### config.mk
export PLATFORM = ihp-sg13g2
export DESIGN_NAME = pipelined_subtractor
export DESIGN_NICKNAME = d
export VERILOG_FILES = /design/src/rtl/pipelined_subtractor_pkg.sv /design/src/rtl/cs_block.sv /design/src/rtl/parallel_prefix_tree.sv /design/src/rtl/sub_flag_gen.sv /design/src/rtl/pipelined_subtractor.sv
export SDC_FILE = /design/constraint.sdc
export NUM_CORES = 1
export LEC_CHECK = 0
export BUFFER_PORTS_ARGS = -buffer_cell sg13g2_buf_4
export CAP_MARGIN = 20
export CORE_ASPECT_RATIO = 0.5
export CORE_UTILIZATION = 50
export DETAILED_ROUTE_END_ITERATION = 8
export HOLD_SLACK_MARGIN = 0.06
export PLACE_DENSITY_LB_ADDON = 0.1
export SETUP_SLACK_MARGIN = 0.1
export SKIP_CTS_REPAIR_TIMING = 1
export SYNTH_ARGS = -nofsm -noshare
export SYNTH_HDL_FRONTEND = slang
export SYNTH_SLANG_ARGS = --single-unit
### constraint.sdc
create_clock -name clk -period 2 [get_ports clk]
set_input_delay 0.2 -clock clk [delete_from_list [all_inputs] [get_ports clk]]
set_output_delay 0.2 -clock clk [all_outputs]
set_load 0.03 [all_outputs]
### src/rtl/pipelined_subtractor_pkg.sv
// Shared definitions for the pipelined subtractor and related ALU datapath blocks:
// the flag bundle and the block-count / prefix-depth derivations.
package pipelined_subtractor_pkg;

  typedef struct packed {
    logic zero;
    logic neg;
    logic ovf;
    logic bout;
  } alu_flags_t;

  function automatic int num_blocos_f(input int width, input int block);
    return width / block;
  endfunction

  function automatic int depth_f(input int num_blocos);
    return $clog2(num_blocos);
  endfunction

endpackage

### src/rtl/cs_block.sv
// Carry-select block: precomputes the block sum for both possible incoming carries.
module cs_block #(
  parameter int BLOCK = 8
) (
  input  logic [BLOCK-1:0] a_i,
  input  logic [BLOCK-1:0] b_i,
  output logic [BLOCK-1:0] sum0_o,
  output logic [BLOCK-1:0] sum1_o,
  output logic             c0_o,
  output logic             c1_o
);

  assign {c0_o, sum0_o} = {1'b0, a_i} + {1'b0, b_i};
  assign {c1_o, sum1_o} = {1'b0, a_i} + {1'b0, b_i} + (BLOCK + 1)'(1);

endmodule

### src/rtl/parallel_prefix_tree.sv
// Kogge-Stone prefix over per-block generate/propagate; c_o[i] is the carry out of block i.
module parallel_prefix_tree #(
  parameter int N     = 4,
  parameter int DEPTH = 2
) (
  input  logic [N-1:0] g_i,
  input  logic [N-1:0] p_i,
  input  logic         cin_i,
  output logic [N-1:0] c_o
);

  logic [N-1:0] g_lvl, p_lvl, g_nxt, p_nxt;

  // Folding cin into block 0's generate turns every group prefix into a true carry.
  // NOTE: every variable gets a full default at the top of always_comb, so no latch can be inferred.
  always_comb begin
    g_lvl    = g_i;
    p_lvl    = p_i;
    g_lvl[0] = g_i[0] | (p_i[0] & cin_i);
    g_nxt    = g_lvl;
    p_nxt    = p_lvl;
    for (int l = 0; l < DEPTH; l++) begin
      g_nxt = g_lvl;
      p_nxt = p_lvl;
      for (int i = (1 << l); i < N; i++) begin
        g_nxt[i] = g_lvl[i] | (p_lvl[i] & g_lvl[i-(1<<l)]);
        p_nxt[i] = p_lvl[i] & p_lvl[i-(1<<l)];
      end
      g_lvl = g_nxt;
      p_lvl = p_nxt;
    end
    c_o = g_lvl;
  end

endmodule

### src/rtl/sub_flag_gen.sv
// Stage-4 status flags derived from the selected difference and the operand sign bits.
module sub_flag_gen
  import pipelined_subtractor_pkg::*;
#(
  parameter int WIDTH = 32
) (
  input  logic [WIDTH-1:0] diff_i,
  input  logic             a_msb_i,
  input  logic             b_msb_i,
  input  logic             cout_i,
  output alu_flags_t       flags_o
);

  always_comb begin
    flags_o.zero = (diff_i == '0);
    flags_o.neg  = diff_i[WIDTH-1];
    flags_o.ovf  = (a_msb_i != b_msb_i) && (diff_i[WIDTH-1] != a_msb_i);
    flags_o.bout = ~cout_i;
  end

endmodule

### src/rtl/pipelined_subtractor.sv
// Four-stage carry-select / parallel-prefix subtractor (a - b - bin) with flags and
// a single global valid/ready stall enable shared by every stage.
module pipelined_subtractor
  import pipelined_subtractor_pkg::*;
#(
  parameter int WIDTH = 32,
  parameter int BLOCK = 8
) (
  input  logic             clk,
  input  logic             rst_n,
  input  logic             in_valid,
  output logic             in_ready,
  input  logic [WIDTH-1:0] a,
  input  logic [WIDTH-1:0] b,
  input  logic             bin,
  output logic             out_valid,
  input  logic             out_ready,
  output logic [WIDTH-1:0] diff,
  output logic             bout,
  output logic             zero,
  output logic             neg,
  output logic             ovf
);

  localparam int NUM_BLOCOS = num_blocos_f(WIDTH, BLOCK);
  localparam int DEPTH      = depth_f(NUM_BLOCOS);

  if ((WIDTH % BLOCK) != 0 || NUM_BLOCOS < 2) begin : g_bad_params
    $error("pipelined_subtractor: WIDTH must be a multiple of BLOCK with at least two blocks");
  end

  logic adv, accept;

  logic                  s1_valid_q, s1_cin_q;
  logic [WIDTH-1:0]      s1_a_q, s1_bn_q;

  logic                  s2_valid_q, s2_cin_q, s2_a_msb_q, s2_b_msb_q;
  logic [WIDTH-1:0]      s2_sum0_q, s2_sum1_q, s2_sum0_d, s2_sum1_d;
  logic [NUM_BLOCOS-1:0] s2_g_q, s2_p_q, s2_c0_d, s2_c1_d;

  logic                  s3_valid_q, s3_cout_q, s3_a_msb_q, s3_b_msb_q;
  logic [WIDTH-1:0]      s3_sum0_q, s3_sum1_q;
  logic [NUM_BLOCOS-1:0] s3_sel_q, s3_sel_d, blk_carry;

  logic                  out_valid_q;
  logic [WIDTH-1:0]      diff_q, diff_d;
  alu_flags_t            flags_q, flags_d;

  // The whole pipe advances together; a full output slot blocks everything behind it.
  assign adv      = ~out_valid_q | out_ready;
  assign in_ready = adv;
  assign accept   = in_valid & adv;

  for (genvar blk = 0; blk < NUM_BLOCOS; blk++) begin : g_cs
    cs_block #(.BLOCK(BLOCK)) u_cs (
      .a_i    (s1_a_q[blk*BLOCK +: BLOCK]),
      .b_i    (s1_bn_q[blk*BLOCK +: BLOCK]),
      .sum0_o (s2_sum0_d[blk*BLOCK +: BLOCK]),
      .sum1_o (s2_sum1_d[blk*BLOCK +: BLOCK]),
      .c0_o   (s2_c0_d[blk]),
      .c1_o   (s2_c1_d[blk])
    );
  end

  parallel_prefix_tree #(.N(NUM_BLOCOS), .DEPTH(DEPTH)) u_prefix (
    .g_i   (s2_g_q),
    .p_i   (s2_p_q),
    .cin_i (s2_cin_q),
    .c_o   (blk_carry)
  );

  assign s3_sel_d = {blk_carry[NUM_BLOCOS-2:0], s2_cin_q};

  always_comb begin
    diff_d = '0;
    for (int blk = 0; blk < NUM_BLOCOS; blk++) begin
      diff_d[blk*BLOCK +: BLOCK] = s3_sel_q[blk] ? s3_sum1_q[blk*BLOCK +: BLOCK]
                                                 : s3_sum0_q[blk*BLOCK +: BLOCK];
    end
  end

  sub_flag_gen #(.WIDTH(WIDTH)) u_flags (
    .diff_i  (diff_d),
    .a_msb_i (s3_a_msb_q),
    .b_msb_i (s3_b_msb_q),
    .cout_i  (s3_cout_q),
    .flags_o (flags_d)
  );

  // NOTE: sequential state uses non-blocking assignments only, so every stage samples
  // the previous stage's pre-edge value regardless of statement order.
  always_ff @(posedge clk or negedge rst_n) begin
    // NOTE: datapath registers are reset as well as valid bits, so outputs read 0 after reset.
    if (!rst_n) begin
      s1_valid_q  <= 1'b0;
      s1_cin_q    <= 1'b0;
      s1_a_q      <= '0;
      s1_bn_q     <= '0;
      s2_valid_q  <= 1'b0;
      s2_cin_q    <= 1'b0;
      s2_a_msb_q  <= 1'b0;
      s2_b_msb_q  <= 1'b0;
      s2_sum0_q   <= '0;
      s2_sum1_q   <= '0;
      s2_g_q      <= '0;
      s2_p_q      <= '0;
      s3_valid_q  <= 1'b0;
      s3_cout_q   <= 1'b0;
      s3_a_msb_q  <= 1'b0;
      s3_b_msb_q  <= 1'b0;
      s3_sum0_q   <= '0;
      s3_sum1_q   <= '0;
      s3_sel_q    <= '0;
      out_valid_q <= 1'b0;
      diff_q      <= '0;
      flags_q     <= '0;
    end else if (adv) begin
      s1_valid_q  <= accept;
      s1_cin_q    <= accept ? ~bin : 1'b0;
      s1_a_q      <= accept ? a : '0;
      s1_bn_q     <= accept ? ~b : '0;

      s2_valid_q  <= s1_valid_q;
      s2_cin_q    <= s1_cin_q;
      s2_a_msb_q  <= s1_a_q[WIDTH-1];
      s2_b_msb_q  <= ~s1_bn_q[WIDTH-1];
      s2_sum0_q   <= s2_sum0_d;
      s2_sum1_q   <= s2_sum1_d;
      s2_g_q      <= s2_c0_d;
      s2_p_q      <= s2_c0_d ^ s2_c1_d;

      s3_valid_q  <= s2_valid_q;
      s3_cout_q   <= blk_carry[NUM_BLOCOS-1];
      s3_a_msb_q  <= s2_a_msb_q;
      s3_b_msb_q  <= s2_b_msb_q;
      s3_sum0_q   <= s2_sum0_q;
      s3_sum1_q   <= s2_sum1_q;
      s3_sel_q    <= s3_sel_d;

      out_valid_q <= s3_valid_q;
      diff_q      <= diff_d;
      flags_q     <= flags_d;
    end
  end

  assign out_valid = out_valid_q;
  assign diff      = diff_q;
  assign bout      = flags_q.bout;
  assign zero      = flags_q.zero;
  assign neg       = flags_q.neg;
  assign ovf       = flags_q.ovf;

endmodule

# Yosys cells after proc, flatten, opt, wreduce, memory -nomap -nowiden
# Index checks and enable logic that the tools add are counted.
[classes]
n_addsub = 8
n_eq_ne = 2
muxes = 7
bitwise_logic = 22
reduce_logical = 2
[ops]
columns = ["operator", "count"]
rows = [
  ["$mux W32", 2],
  ["$add A8 B8 Y9", 4],
  ["$add A9 B1 Y9 const B", 4],
  ["$logic_not A32 Y1", 1],
  ["$mux W8", 4],
  ["$not A32 Y32", 1],
  ["$and A1 B1 Y1", 9],
  ["$or A1 B1 Y1", 7],
  ["$not A1 Y1", 4],
  ["$xor A4 B4 Y4", 1],
  ["$ne A1 B1 Y1", 2],
  ["$logic_and A1 B1 Y1", 1],
  ["$mux W1", 1],
]
[word_totals]
register_bits = 251
input_bits = 69

# Depth between registers and ports, before layout
# Gate-level depths: netlist (run 1).
[depth]
word_depth = 6
ltp_mapped = 10

# Cells and area by module
# From an unflattened synthesis (run 1), not the netlist that was laid out.
[unflattened]
cells_unflattened = 1127
hier_area_um2 = 24388.7
[by_module_without_submodules]
columns = ["mod", "instances", "cells_per_inst", "area_per_inst_um2", "seq_area_each_um2"]
rows = [
  ["pipelined_subtractor", 1, 644, 19218.1, 12296.2],
  ["cs_block", 4, 115, 1215.5, 0.0],
  ["sub_flag_gen", 1, 16, 235.9, 0.0],
  ["parallel_prefix_tree", 1, 7, 72.6, 0.0],
]

# Worst setup path before layout (run 1)
# No wires, ideal clock.
[synth_path]
path_kind = "register to register"
start = "register s1_a_q[16]"
end = "register s2_sum1_q[23]"
arrival_ns = 1.394
required_time_ns = 1.865
path_slack_ns = 0.472
stages_incl_launch_ff = 10
n_path_buf = 1
path_cell_list = "dfrbpq_1 > buf_16 > nand3_1 > and3_1 > a21o_1 > a221oi_1 > mux2_2 > a21oi_1 > xor2_1 > a21oi_1"
[synth_via]
elab_chain_cells = 2
[synth_lines]
columns = ["item", "line_no", "text"]
rows = [
  ["start: declaration", "pipelined_subtractor.sv:35", "logic [WIDTH-1:0] s1_a_q, s1_bn_q;"],
  ["start signal: assignment", "pipelined_subtractor.sv:120", "s1_a_q <= accept ? a : '0;"],
  ["$add A8 B8 Y9", "cs_block.sv:14", "assign {c1_o, sum1_o} = {1'b0, a_i} + {1'b0, b_i} + (BLOCK + 1)'(1);"],
  ["$add A9 B1 Y9", "cs_block.sv:14", ""],
  ["end signal: assignment", "pipelined_subtractor.sv:128", "s2_sum1_q <= s2_sum1_d;"],
  ["end: declaration", "pipelined_subtractor.sv:38", "logic [WIDTH-1:0] s2_sum0_q, s2_sum1_q, s2_sum0_d, s2_sum1_d;"],
]
# Every way passes these cells.
# A chain may end at the register's enable or synchronous reset.

# Final worst setup path (run 1)
[layout_path]
start = "register s1_bn_q[26]"
end = "register s2_sum1_q[31]"
[layout_via]
elab_chain_cells = 2
[layout_lines]
columns = ["item", "line_no", "text"]
rows = [
  ["start: declaration", "pipelined_subtractor.sv:35", ""],
  ["start signal: assignment", "pipelined_subtractor.sv:121", "s1_bn_q <= accept ? ~b : '0;"],
  ["$add A8 B8 Y9", "cs_block.sv:14", ""],
  ["$add A9 B1 Y9", "cs_block.sv:14", ""],
]
# Every way passes these cells.

==> PnR_summary.wiki, run 1 <==
{| class="wikitable"
! Metric !! Value
|-
| Share of cells above drive strength 1 || 0.110
|-
| Detail Placement HPWL || approximately 35 mm
|-
| Status || finished, final reports clean
|-
| Ratio of total power to cell area || roughly 730 nW/um2
|-
| Sort of element at the end of the critical path || flop
|-
| R2r startpoint || s1_bn_q[26]
|-
| Number of max-capacitance violations reported || 0
|-
| Unique masters post-synth || 35
|-
| Overall routed net length || roughly 43 mm
|-
| Fill cell total of the finished layout || about 2300
|-
| Setup violations, final || 0
|-
| Area growth from synthesis to layout || 15.5%
|-
| VDD IR max || 0.00846 V
|-
| Portion of the post-synthesis area used by sequential elements || 0.535
|-
| Classification of the worst setup path || flop to flop
|-
| Sum Neg Setup Slack || 0 ns
|-
| Type of element launching the critical path || flop
|-
| Overall power of the completed layout || 19.4 mW
|-
| Total grt overflow || 0
|-
| Antenna violations before repair || 0
|-
| Clock Sinks || 250
|-
| Launching element of the worst setup path || s1_bn_q[26]
|-
| Clock transition at the registers of the reported paths || ~0.020 ns
|-
| Peak fanout along the critical path || 7
|-
| Die boundary height || 186 um
|-
| Logic depth of the worst register-to-register path || 8
|-
| Num ports || ~110
|-
| Vias per cell || roughly 6.3
|-
| Placed inst area || ~25000 um2
|-
| Number of tap cells inserted || 0
|-
| Final period demand of the worst path || 1.68 ns
|-
| Leading cell type in the layout, fill and taps excluded || sg13g2_dfrbpq_1
|-
| Top_reg_cell synth || sg13g2_dfrbpq_1
|-
| Clock latency on the worst-skew pair || between 0.2 and 0.3 ns
|-
| Instance count after placement with tap cells included || 1464
|-
| First-pass DRT Iterations || 4
|-
| Starting density of the core || 0.514
|-
| FF-to-FF setup slack || 0.32 ns
|-
| Fmax || about 0.60 GHz
|-
| Number of register bits inferred by synthesis || 250
|-
| Metal3 wire len || about 23 mm
|-
| Vias in the first global route || between 10000 and 15000
|-
| Rows || 39
|-
| Standard cell core area || about 45000 um2
|-
| Summed area of non-filler cells in the final layout || between 20000 and 30000 um2
|-
| Fraction of the cycle the final worst path needs || 0.839
|-
| Worst clock skew || roughly 0.0048 ns
|-
| Overall via count from detail_route || about 9400
|-
| Count of warnings emitted by yosys || 1
|-
| Final cell utilization of the core || 0.594
|-
| Most used cells in the layout excluding fill and tap cells || sg13g2_dfrbpq_1 (250), sg13g2_o21ai_1 (170), sg13g2_nand2_1 (151)
|-
| Number of nets produced by synthesis || between 1000 and 1500
|-
| First-iteration detailed-routing DRC count || 425
|-
| Antenna Nets Post-Route || 0
|-
| Die Footprint || 62900 um2
|-
| Total standard cell area after synthesis || approximately 23000 um2
|-
| Critical Path Sink || s2_sum1_q[31]
|-
| Data required time of the critical path || approximately 2.1 ns
|-
| Worst Path Arrival || roughly 1.8 ns
|-
| H-tree depth reported by CTS || 3
|-
| IO buf count || 106
|-
| Maximum number of pins on one net before global-route repair || 9
|-
| RSZ-0062 raised after global routing || no
|-
| Total routing resource utilization after global routing || 0.0899
|-
| Hold Fails Final Rpt || 0
|-
| Clock root cell || sg13g2_buf_16
|-
| CTS buffer count || 41
|-
| Actual slew at the worst max-slew pin || 0.379 ns
|-
| Top cell type's share of synthesized area || 0.535
|-
| Worst hold path class || input port to flop
|-
| Per-cell routed wire length || roughly 29 um
|-
| Pins over their fanout limit || 0
|-
| DRC viols || 0
|-
| Biggest area contributors in the synthesized netlist || sg13g2_dfrbpq_1 (53%), sg13g2_o21ai_1 (6.7%), sg13g2_mux2_1 (6.3%)
|-
| Slack of the critical path || 0.321 ns
|-
| Clock tree from TritonCTS || built
|-
| Post-placement worst setup slack || roughly 0.32 ns
|-
| Metal4 routed WL || between 300 and 400 um
|-
| Worst max-slew margin expressed relative to the limit || 0.849
|-
| Placer's final routability congestion estimate || slightly above 0.5
|-
| Number of instances in the synthesized netlist || between 1000 and 1500
|-
| Leakage component of the power || between 1000 and 1500 nW
|-
| Max-slew violations || 0
|-
| Wire length on Metal2 || a little under 20 mm
|-
| Final Hold Slack || about 0.11 ns
|-
| Diode count || 0
|-
| Maximum root-to-sink buffer count || 3
|-
| Crit Reg-Reg Endpoint || s2_sum1_q[31]
|-
| Post-Layout Cell Count || around 1500
|-
| Die outline width || 338 um
|-
| Yosys top cell by area || sg13g2_dfrbpq_1
|-
| Final Net Count || ~1600
|-
| Global-route wire length before repair || around 67 mm
|-
| Average footprint of a synthesized cell || 17.4 um2
|}
-- synthesized netlist by cell type (all sizes together), types with 10 or more instances --
cell	instances
nand3	49
a21o	22
or2	11
nand2b	42
mux2	81
inv	52
dfrbpq	250
xor2	23
a21oi	86
o21ai	170
nand2	152
buf	107
nor2b	28
nor3	27
and2	20
nor4	15
nor2	66
xnor2	60
a22oi	10
-- worst min-delay path by stage --
stage	from	to	cells after the start
after detailed placement	s3_cout_q	bout	1
final	a[21]	s1_a_q[21]	3
after global routing	a[30]	s1_a_q[30]	3
after floorplan	s3_cout_q	bout	1
after global placement	s3_cout_q	bout	1
after CTS	a[24]	s1_a_q[24]	3
-- power by group --
group / switching (mW) / internal, mW / total, mW
clock: 1.49 / 3.06 / 4.55
sequential: 0.963 / 9.41 / 10.4
combinational: 2.40 / 2.08 / 4.48
total: 4.85 / 14.5 / 19.4
-- cell type report --
| class | instances | area, um2 | area share |
|---|---|---|---|
| Sequential cell | 250 | 12200 | 0.463 |
| Multi-Input combinational cell | 909 | 9370 | 0.354 |
| Clock buffer | 42 | 1910 | 0.0720 |
| Timing Repair Buffer | 253 | 2650 | 0.100 |
| Inverter | 52 | 283 | 0.0107 |
-- routing by layer --
metal,up-vias,part of all wire,global-route usage
Metal5,-,0,0
Metal1,5050,-,-
Metal2,4305,0.45,0.181
Metal3,68,0.54,0.178
Metal4,0,0.0087,0
-- state kept, by name (all words and copies together), names as in the netlist, 4 cells and up --
| register | flops |
|---|---|
| diff | 32 |
| s1_a_q | 32 |
| s1_bn_q | 32 |
| s2_g_q | 4 |
| s2_p_q | 4 |
| s2_sum0_q | 32 |
| s2_sum1_q | 32 |
| s3_sel_q | 4 |
| s3_sum0_q | 32 |
| s3_sum1_q | 32 |
-- logic make-up after synthesis --
group / synth area share
simple gates: 0.168
compound gates: 0.125
flops: 0.535
buf+inv: 0.0559
xor+xnor: 0.0526
mux: 0.0643
-- critical path, cell delays in order (launching register included) --
cell and delay, ns:
sg13g2_dfrbpq_1 0.24, sg13g2_nand2_1 0.10, sg13g2_a221oi_1 0.37, sg13g2_xnor2_1 0.17
sg13g2_or3_1 0.15, sg13g2_a21oi_1 0.17, sg13g2_o21ai_1 0.14, sg13g2_xnor2_1 0.12
sg13g2_o21ai_1 0.09
No activity file was read; power rests on OpenSTA's default activity.
==> inputs of run 2 (changes only) <==
==> constraint.sdc (replaced) <==
create_clock -name clk -period 1.3 [get_ports clk]
set_input_delay 0.13 -clock clk [delete_from_list [all_inputs] [get_ports clk]]
set_output_delay 0.13 -clock clk [all_outputs]
set_load 0.03 [all_outputs]
==> PnR_summary.wiki, run 2 (same netlist as run 1, synthesis figures left out) <==
{| class="wikitable"
! Metric !! Value
|-
| Status || complete, but fails checks
|-
| Failing checks || setup timing
|-
| Maximum root-to-sink buffer count || 3 (unchanged)
|-
| Data required time of the critical path || 1.43 ns (-0.69 ns)
|-
| Total grt overflow || 0 (unchanged)
|-
| Placed inst area || 26200 um2 (+6.8%)
|-
| Final Net Count || 1813 (+15%)
|-
| DRC viols || 0 (unchanged)
|-
| First-iteration detailed-routing DRC count || 382 (-10%)
|-
| Final period demand of the worst path || 1.42 ns (-0.256 ns)
|-
| Total routing resource utilization after global routing || 0.0953 (+0.00541)
|-
| Fraction of power consumed by combinational cells || 0.264 (+0.033)
|-
| FF-to-FF setup slack || -0.12 ns (-0.44 ns)
|-
| Summed area of non-filler cells in the final layout || 29300 um2 (+11%)
|-
| Clock Sinks || 250 (unchanged)
|-
| Metal4 routed WL || 573 um (+53%)
|-
| Worst max-slew margin expressed relative to the limit || 0.886 (+0.0370)
|-
| Standard cell core area || 44500 um2 (unchanged)
|-
| Switching Fraction || 0.255 (+0.00424)
|-
| Origin of the worst min-delay path || a[15]
|-
| Starting density of the core || 0.514 (unchanged)
|-
| Global-route wire length before repair || 71.3 mm (+6.6%)
|-
| Clock root cell || sg13g2_buf_16
|-
| Slack of the critical path || -0.123 ns (-0.444 ns)
|-
| Worst Path Arrival || 1.55 ns (-0.25 ns)
|-
| Cell internal power dissipation || 23.3 mW (+60%)
|-
| Antenna Nets Post-Route || 0 (unchanged)
|-
| Pins over their fanout limit || 0 (unchanged)
|-
| Overall routed net length || 47.0 mm (+9.0%)
|-
| Setup violations, final || 29 (+29)
|-
| Maximum number of pins on one net before global-route repair || 9 (unchanged)
|-
| Antenna violations before repair || 0 (unchanged)
|-
| Number of max-capacitance violations reported || 0 (unchanged)
|-
| Leakage component of the power || 1190 nW (-9.4%)
|-
| Die Footprint || 62900 um2 (unchanged)
|-
| H-tree depth reported by CTS || 3 (unchanged)
|-
| Worst hold path class || input port to flop
|-
| Placer's final routability congestion estimate || 0.498 (-1.4%)
|-
| First-pass DRT Iterations || 4 (unchanged)
|-
| Vias in the first global route || 10800 (+7.6%)
|-
| Clock transition at the registers of the reported paths || 0.02 ns (about the same)
|-
| Per-cell routed wire length || 27.0 um (-5.8%)
|-
| Worst clock skew || 0.00572 ns (+0.000877 ns)
|-
| Hold Crit Endpoint || s1_a_q[15]
|-
| VDD IR max || 0.0288 V (+240%)
|-
| Ratio of total power to cell area || 1070 nW/um2 (+45%)
|-
| Number of tap cells inserted || 0 (unchanged)
|-
| Fraction of power consumed by the clock network || 0.223 (-0.012)
|-
| Fmax || 0.703 GHz (+18%)
|-
| Overall via count from detail_route || 10300 (+9.7%)
|-
| CTS buffer count || 41 (unchanged)
|-
| Diode count || 0 (unchanged)
|-
| Max-slew violations || 0 (unchanged)
|-
| Clock latency on the worst-skew pair || 0.26 ns (about the same)
|-
| Power dissipated by switching net loads || 7.96 mW (+64%)
|-
| Sort of element at the end of the critical path || flop
|-
| Vias per cell || 5.93 (-5.2%)
|-
| Fraction of the cycle the final worst path needs || 1.09 (+0.255)
|-
| Worst hold path depth || 3 (unchanged)
|-
| Overall power of the completed layout || 31.3 mW (+61%)
|-
| Area growth from synthesis to layout || 28.1%
|-
| Peak fanout along the critical path || 4 (-3)
|-
| Flop pwr share || 0.513 (-0.022)
|-
| Classification of the worst setup path || flop to flop
|-
| Leading cell type in the layout, fill and taps excluded || sg13g2_buf_1
|-
| Num ports || 107 (unchanged)
|-
| Sum Neg Setup Slack || -1.69 ns (-1.69 ns)
|-
| Detail Placement HPWL || 36.9 mm (+6.5%)
|-
| RSZ-0062 raised after global routing || yes
|-
| IO buf count || 106 (unchanged)
|-
| Type of element launching the critical path || flop
|-
| Rows || 39 (unchanged)
|-
| Metal3 wire len || 25.2 mm (+7.3%)
|-
| Post-placement worst setup slack || -0.113 ns (-0.435 ns)
|-
| Clock tree from TritonCTS || built
|-
| Actual slew at the worst max-slew pin || 0.287 ns (-0.0927 ns)
|-
| Most used cells in the layout excluding fill and tap cells || sg13g2_buf_1 (248), sg13g2_dfrbpq_1 (231), sg13g2_o21ai_1 (170)
|-
| Die outline width || 338 um (unchanged)
|-
| Hold Fails Final Rpt || 0 (unchanged)
|-
| Share of cells above drive strength 1 || 0.184 (+0.0734)
|-
| Die boundary height || 186 um (unchanged)
|-
| R2r startpoint || s1_a_q[16]
|-
| Crit Reg-Reg Endpoint || s2_sum1_q[23]
|-
| Wire length on Metal2 || 21.2 mm (+10%)
|-
| Logic depth of the worst register-to-register path || 9 (+1)
|}
==> run 2: changes by cell type in the layout (fill, tap and decap cells not counted), sizes merged <==
cell         change
buf            +204
dlygate4sd3     +33
==> run 2: metrics by stage <==
| stage | instances | util | hold slack (ns) |
|---|---|---|---|
| 2_1_floorplan | 1318 | - | 0.227 |
| 6_report | 1743 | 0.659 | 0.0777 |
| 5_1_grt | 1743 | 0.659 | 0.0623 |
| 3_5_place_dp | 1630 | 0.589 | 0.272 |
| 3_3_place_gp | 1630 | 0.589 | 0.259 |
| 4_1_cts | 1672 | 0.632 | 0.00857 |
==> run 2: final cells by class <==
type / instances / area, um2
repair buffers: 490 / 5260
clock buffers: 42 / 1910
multi-input cells: 909 / 9590
inverters: 52 / 294
fillers: 2087 / 15200
flip-flops and latches: 250 / 12300
==> run 2: worst max-delay path, stage by stage (launching register included) <==
cell and delay, ns:
sg13g2_dfrbpq_2 0.20, sg13g2_nand3_1 0.11, sg13g2_and3_1 0.12, sg13g2_a21o_1 0.13
sg13g2_a221oi_1 0.16, sg13g2_buf_2 0.14, sg13g2_mux2_2 0.19, sg13g2_a21oi_2 0.09
sg13g2_xor2_1 0.12, sg13g2_a21oi_1 0.06
==> run 2: worst max-delay path by stage <==
stage | start | to | cells after the start
3_3_place_gp | s1_bn_q[16] | s2_sum1_q[23] | 9
3_5_place_dp | s1_bn_q[16] | s2_p_q[2] | 9
5_1_grt | s1_a_q[16] | s2_sum1_q[23] | 9
6_report | s1_a_q[16] | s2_sum1_q[23] | 9
2_1_floorplan | s1_bn_q[16] | s2_sum1_q[23] | 9
4_1_cts | out_valid | in_ready | 6
==> run 2: power by group through the flow <==
stage / clock network [mW] / logic [mW] / registers [mW]
after global placement: 0 / 7.63 / 16.0
final: 6.98 / 8.26 / 16.0
after detailed placement: 0 / 7.77 / 16.1
after floorplan: 0 / 4.75 / 15.7
after global routing: 7.32 / 9.07 / 16.3
after CTS: 7.02 / 7.81 / 16.0
==> run 2: per-layer routing <==
metal | share of wire | GRT usage | vias up
Metal2 | 0.45 | 0.188 | 4703
Metal4 | 0.012 | 0.0000690 | 2
Metal3 | 0.54 | 0.191 | 112
Metal5 | 0.00096 | 0 | -
Metal1 | - | - | 5518
==> inputs of run 3 (changes only) <==
--- a/config.mk
+++ b/config.mk
@@ -16,4 +16,5 @@
 export SKIP_CTS_REPAIR_TIMING = 1
 export SYNTH_ARGS = -nofsm -noshare
 export SYNTH_HDL_FRONTEND = slang
+export SYNTH_HIERARCHICAL = 1
 export SYNTH_SLANG_ARGS = --single-unit
==> constraint.sdc (replaced) <==
create_clock -name clk -period 1.3 [get_ports clk]
set_input_delay 0.065 -clock clk [delete_from_list [all_inputs] [get_ports clk]]
set_output_delay 0.065 -clock clk [all_outputs]
set_load 0.03 [all_outputs]
==> PnR_summary.wiki, run 3 <==
{| class="wikitable"
! Metric !! Value
|-
| Status || complete, but fails checks
|-
| Failing checks || setup timing
|-
| Pins over their fanout limit || 0 (unchanged)
|-
| Most used cells in the layout excluding fill and tap cells || sg13g2_buf_1 (292), sg13g2_mux2_1 (284), sg13g2_dfrbpq_1 (224)
|-
| IO buf count || 106 (unchanged)
|-
| Leakage component of the power || 1290 nW (+8.7%)
|-
| Origin of the worst min-delay path || in_valid
|-
| R2r startpoint || s1_bn_q[16]
|-
| Rows || 40 (+2.6%)
|-
| Type of element launching the critical path || flop
|-
| Actual slew at the worst max-slew pin || 0.293 ns (+0.00583 ns)
|-
| Number of nets produced by synthesis || 1196 (-14%)
|-
| Top cell type's share of synthesized area || 0.504 (-0.0307)
|-
| GRT Metal4 Usage || 0.000130 (+0.0000612)
|-
| Clock Sinks || 251 (+0.40%)
|-
| Worst Path Arrival || 1.71 ns (+0.16 ns)
|-
| Vias in the first global route || 10100 (-7.3%)
|-
| Routing usage on Metal3 || 0.139 (-0.0517)
|-
| Number of tap cells inserted || 0 (unchanged)
|-
| Diode count || 0 (unchanged)
|-
| FF-to-FF setup slack || -0.27 ns (-0.14 ns)
|-
| Logic depth of the worst register-to-register path || 10 (+1)
|-
| Placed inst area || 27300 um2 (+4.1%)
|-
| Placer's final routability congestion estimate || 0.495 (-0.60%)
|-
| Clock transition at the registers of the reported paths || 0.03 ns (about the same)
|-
| First-pass DRT Iterations || 4 (unchanged)
|-
| Global-route wire length before repair || 64.4 mm (-9.6%)
|-
| Detail Placement HPWL || 30.9 mm (-16%)
|-
| CTS buffer count || 41 (unchanged)
|-
| Worst hold path class || input port to flop
|-
| Biggest area contributors in the synthesized netlist || sg13g2_dfrbpq_1 (50%), sg13g2_mux2_1 (21%), sg13g2_buf_16 (3.7%)
|-
| Final cell utilization of the core || 0.657 (-0.00243)
|-
| Die boundary height || 191 um (+2.6%)
|-
| Crit-path slowest cell || sg13g2_dfrbpq_2
|-
| VDD IR max || 0.0185 V (-36%)
|-
| Clock tree from TritonCTS || built
|-
| Peak fanout along the critical path || 6 (+2)
|-
| Overall via count from detail_route || 9558 (-7.5%)
|-
| Standard cell core area || 47200 um2 (+6.0%)
|-
| RSZ-0062 raised after global routing || yes
|-
| Cell with the most instances after synthesis || sg13g2_mux2_1
|-
| Clock latency on the worst-skew pair || 0.26 ns (about the same)
|-
| H-tree depth reported by CTS || 3 (unchanged)
|-
| Area growth from synthesis to layout || 27.0%
|-
| Total routing resource utilization after global routing || 0.0793 (-0.0161)
|-
| Total standard cell area after synthesis || 24400 um2 (+6.5%)
|-
| Fmax || 0.639 GHz (-9.1%)
|-
| Count of warnings emitted by yosys || 9 (+8)
|-
| Max-slew violations || 0 (unchanged)
|-
| Slack of the critical path || -0.266 ns (-0.143 ns)
|-
| Maximum single-stage delay on the critical path || 0.20 ns (about the same)
|-
| Cell with the most instances on the worst path || sg13g2_o21ai_1
|-
| Post-placement worst setup slack || -0.196 ns (-0.0833 ns)
|-
| Busiest layer in global routing || Metal2
|-
| Sum Neg Setup Slack || -3.91 ns (-2.22 ns)
|-
| Yosys top cell by area || sg13g2_dfrbpq_1
|-
| Crit Reg-Reg Endpoint || s2_p_q[2]
|-
| Number of instances in the synthesized netlist || 1127 (-14%)
|-
| Summed area of non-filler cells in the final layout || 31000 um2 (+5.6%)
|-
| Maximum number of pins on one net before global-route repair || 9 (unchanged)
|-
| Clock root cell || sg13g2_buf_16
|-
| Final Hold Slack || 0.198 ns (+0.120 ns)
|-
| Worst hold path depth || 3 (unchanged)
|-
| Vias per cell || 5.77 (-2.7%)
|-
| Most frequent cells after synthesis || sg13g2_mux2_1 (286), sg13g2_dfrbpq_1 (251), sg13g2_nand2_1 (73)
|-
| Classification of the worst setup path || flop to flop
|-
| Final Net Count || 1727 (-4.7%)
|-
| First-iteration detailed-routing DRC count || 361 (-5.5%)
|-
| Per-cell routed wire length || 25.0 um (-7.4%)
|-
| Maximum root-to-sink buffer count || 3 (unchanged)
|-
| Total grt overflow || 0 (unchanged)
|-
| Data required time of the critical path || 1.44 ns (about the same)
|-
| Starting density of the core || 0.517 (+0.00255)
|-
| Die outline width || 347 um (+2.9%)
|-
| Number of max-capacitance violations reported || 0 (unchanged)
|-
| Top_reg_cell synth || sg13g2_dfrbpq_1
|-
| Sort of element at the end of the critical path || flop
|-
| Number of register bits inferred by synthesis || 251 (+0.40%)
|-
| Num ports || 107 (unchanged)
|-
| Setup violations, final || 33 (+14%)
|-
| Portion of the post-synthesis area used by sequential elements || 0.504 (-0.0307)
|-
| Antenna Nets Post-Route || 0 (unchanged)
|-
| Worst clock skew || 0.00662 ns (+0.000898 ns)
|-
| Worst max-slew margin expressed relative to the limit || 0.883 (-0.00232)
|-
| Overall routed net length || 41.4 mm (-12%)
|-
| Fraction of the cycle the final worst path needs || 1.20 (+0.110)
|-
| Hold Crit Endpoint || s1_valid_q
|-
| Share of cells above drive strength 1 || 0.206 (+0.0222)
|-
| Metal2 routing resource usage after global routing || 0.182 (-0.00661)
|-
| Hold Fails Final Rpt || 0 (unchanged)
|-
| Average footprint of a synthesized cell || 21.6 um2 (+25%)
|-
| Antenna violations before repair || 0 (unchanged)
|-
| DRC viols || 0 (unchanged)
|-
| Final period demand of the worst path || 1.57 ns (+0.143 ns)
|-
| Leading cell type in the layout, fill and taps excluded || sg13g2_buf_1
|-
| Ratio of total power to cell area || 1060 nW/um2 (-0.43%)
|-
| List of cells traversed by the critical path || nand3_1 -> a22oi_1 -> a221oi_1 -> buf_2 -> a21oi_2 -> a21o_1 -> o21ai_1 -> o21ai_1 -> xor2_1 -> mux2_1
|-
| Die Footprint || 66400 um2 (+5.6%)
|-
| Unique masters post-synth || 33 (-5.7%)
|}
==> run 3: cell types whose count changed after synthesis, moves of 19 or more <==
cell,delta
sg13g2_mux2_1,+207
sg13g2_o21ai_1,-120
sg13g2_nand2_1,-78
sg13g2_buf_1,-77
sg13g2_a21oi_1,-63
sg13g2_inv_1,-34
sg13g2_nor2_1,-32
sg13g2_and2_1,+28
sg13g2_nand2b_1,-24
sg13g2_nor3_1,-19
==> run 3: cells by family (layout without fill, tap and decap cells) <==
family                 count (synthesis)  count (layout)  share of synthesized area
AO/OA/AOI/OAI                        114             114                     0.0492
AND/OR/NAND/NOR                      293             293                      0.108
XOR/XNOR                              92              92                     0.0548
multiplexers                         290             290                      0.216
buffers and inverters                 87             617                     0.0678
flip-flops                           251             251                      0.504
==> run 3: worst max-delay path by stage <==
stage                            from        end  slack (ns)
after floorplan            s1_bn_q[2]  s2_p_q[0]       -0.10
after global placement     s1_bn_q[9]  s2_p_q[1]       -0.14
after detailed placement  s1_bn_q[24]  s2_p_q[3]       -0.20
after CTS                 s1_bn_q[24]  s2_p_q[3]       -0.22
after global routing      s1_bn_q[16]  s2_p_q[2]       -0.38
final                     s1_bn_q[16]  s2_p_q[2]       -0.27
==> run 3: metrics by stage <==
stage | power, mW | std cells
final | 32.9 | 1657
after global routing | 34.4 | 1657
after CTS | 32.5 | 1554
after detailed placement | 25.5 | 1512
after global placement | 25.3 | 1512
after floorplan | 22.8 | 1127
==> run 3: report_power, final <==
| part | switching, mW | total (mW) | internal (mW) |
|---|---|---|---|
| Sequential | 1.26 | 16.1 | 14.8 |
| Combinational | 4.12 | 9.79 | 5.67 |
| Clock | 2.30 | 7.00 | 4.70 |
| Total | 7.68 | 32.9 | 25.2 |
==> run 3: worst max-delay path, delay by kind of cell, from the launching register on <==
family	cells	cell delay, ns
buffers and inverters	1	0.13
muxes	1	0.10
and+or+nand+nor	1	0.16
AOI/OAI and AO/OA	6	0.70
xor gates and xnor gates	1	0.14
DFF	1	0.20
==> run 3: per-layer routing <==
layer,wire (um),vias up
Metal1,-,5185
Metal2,21500,4268
Metal3,19300,105
Metal4,496,0
Metal5,0,-
==> run 3: layout make-up <==
type,instances,area (um2)
flip-flops and latches,251,12300
clock buffers,42,1910
repair buffers,556,5930
inverters,19,105
multi-input cells,789,10700
fillers,2149,16200
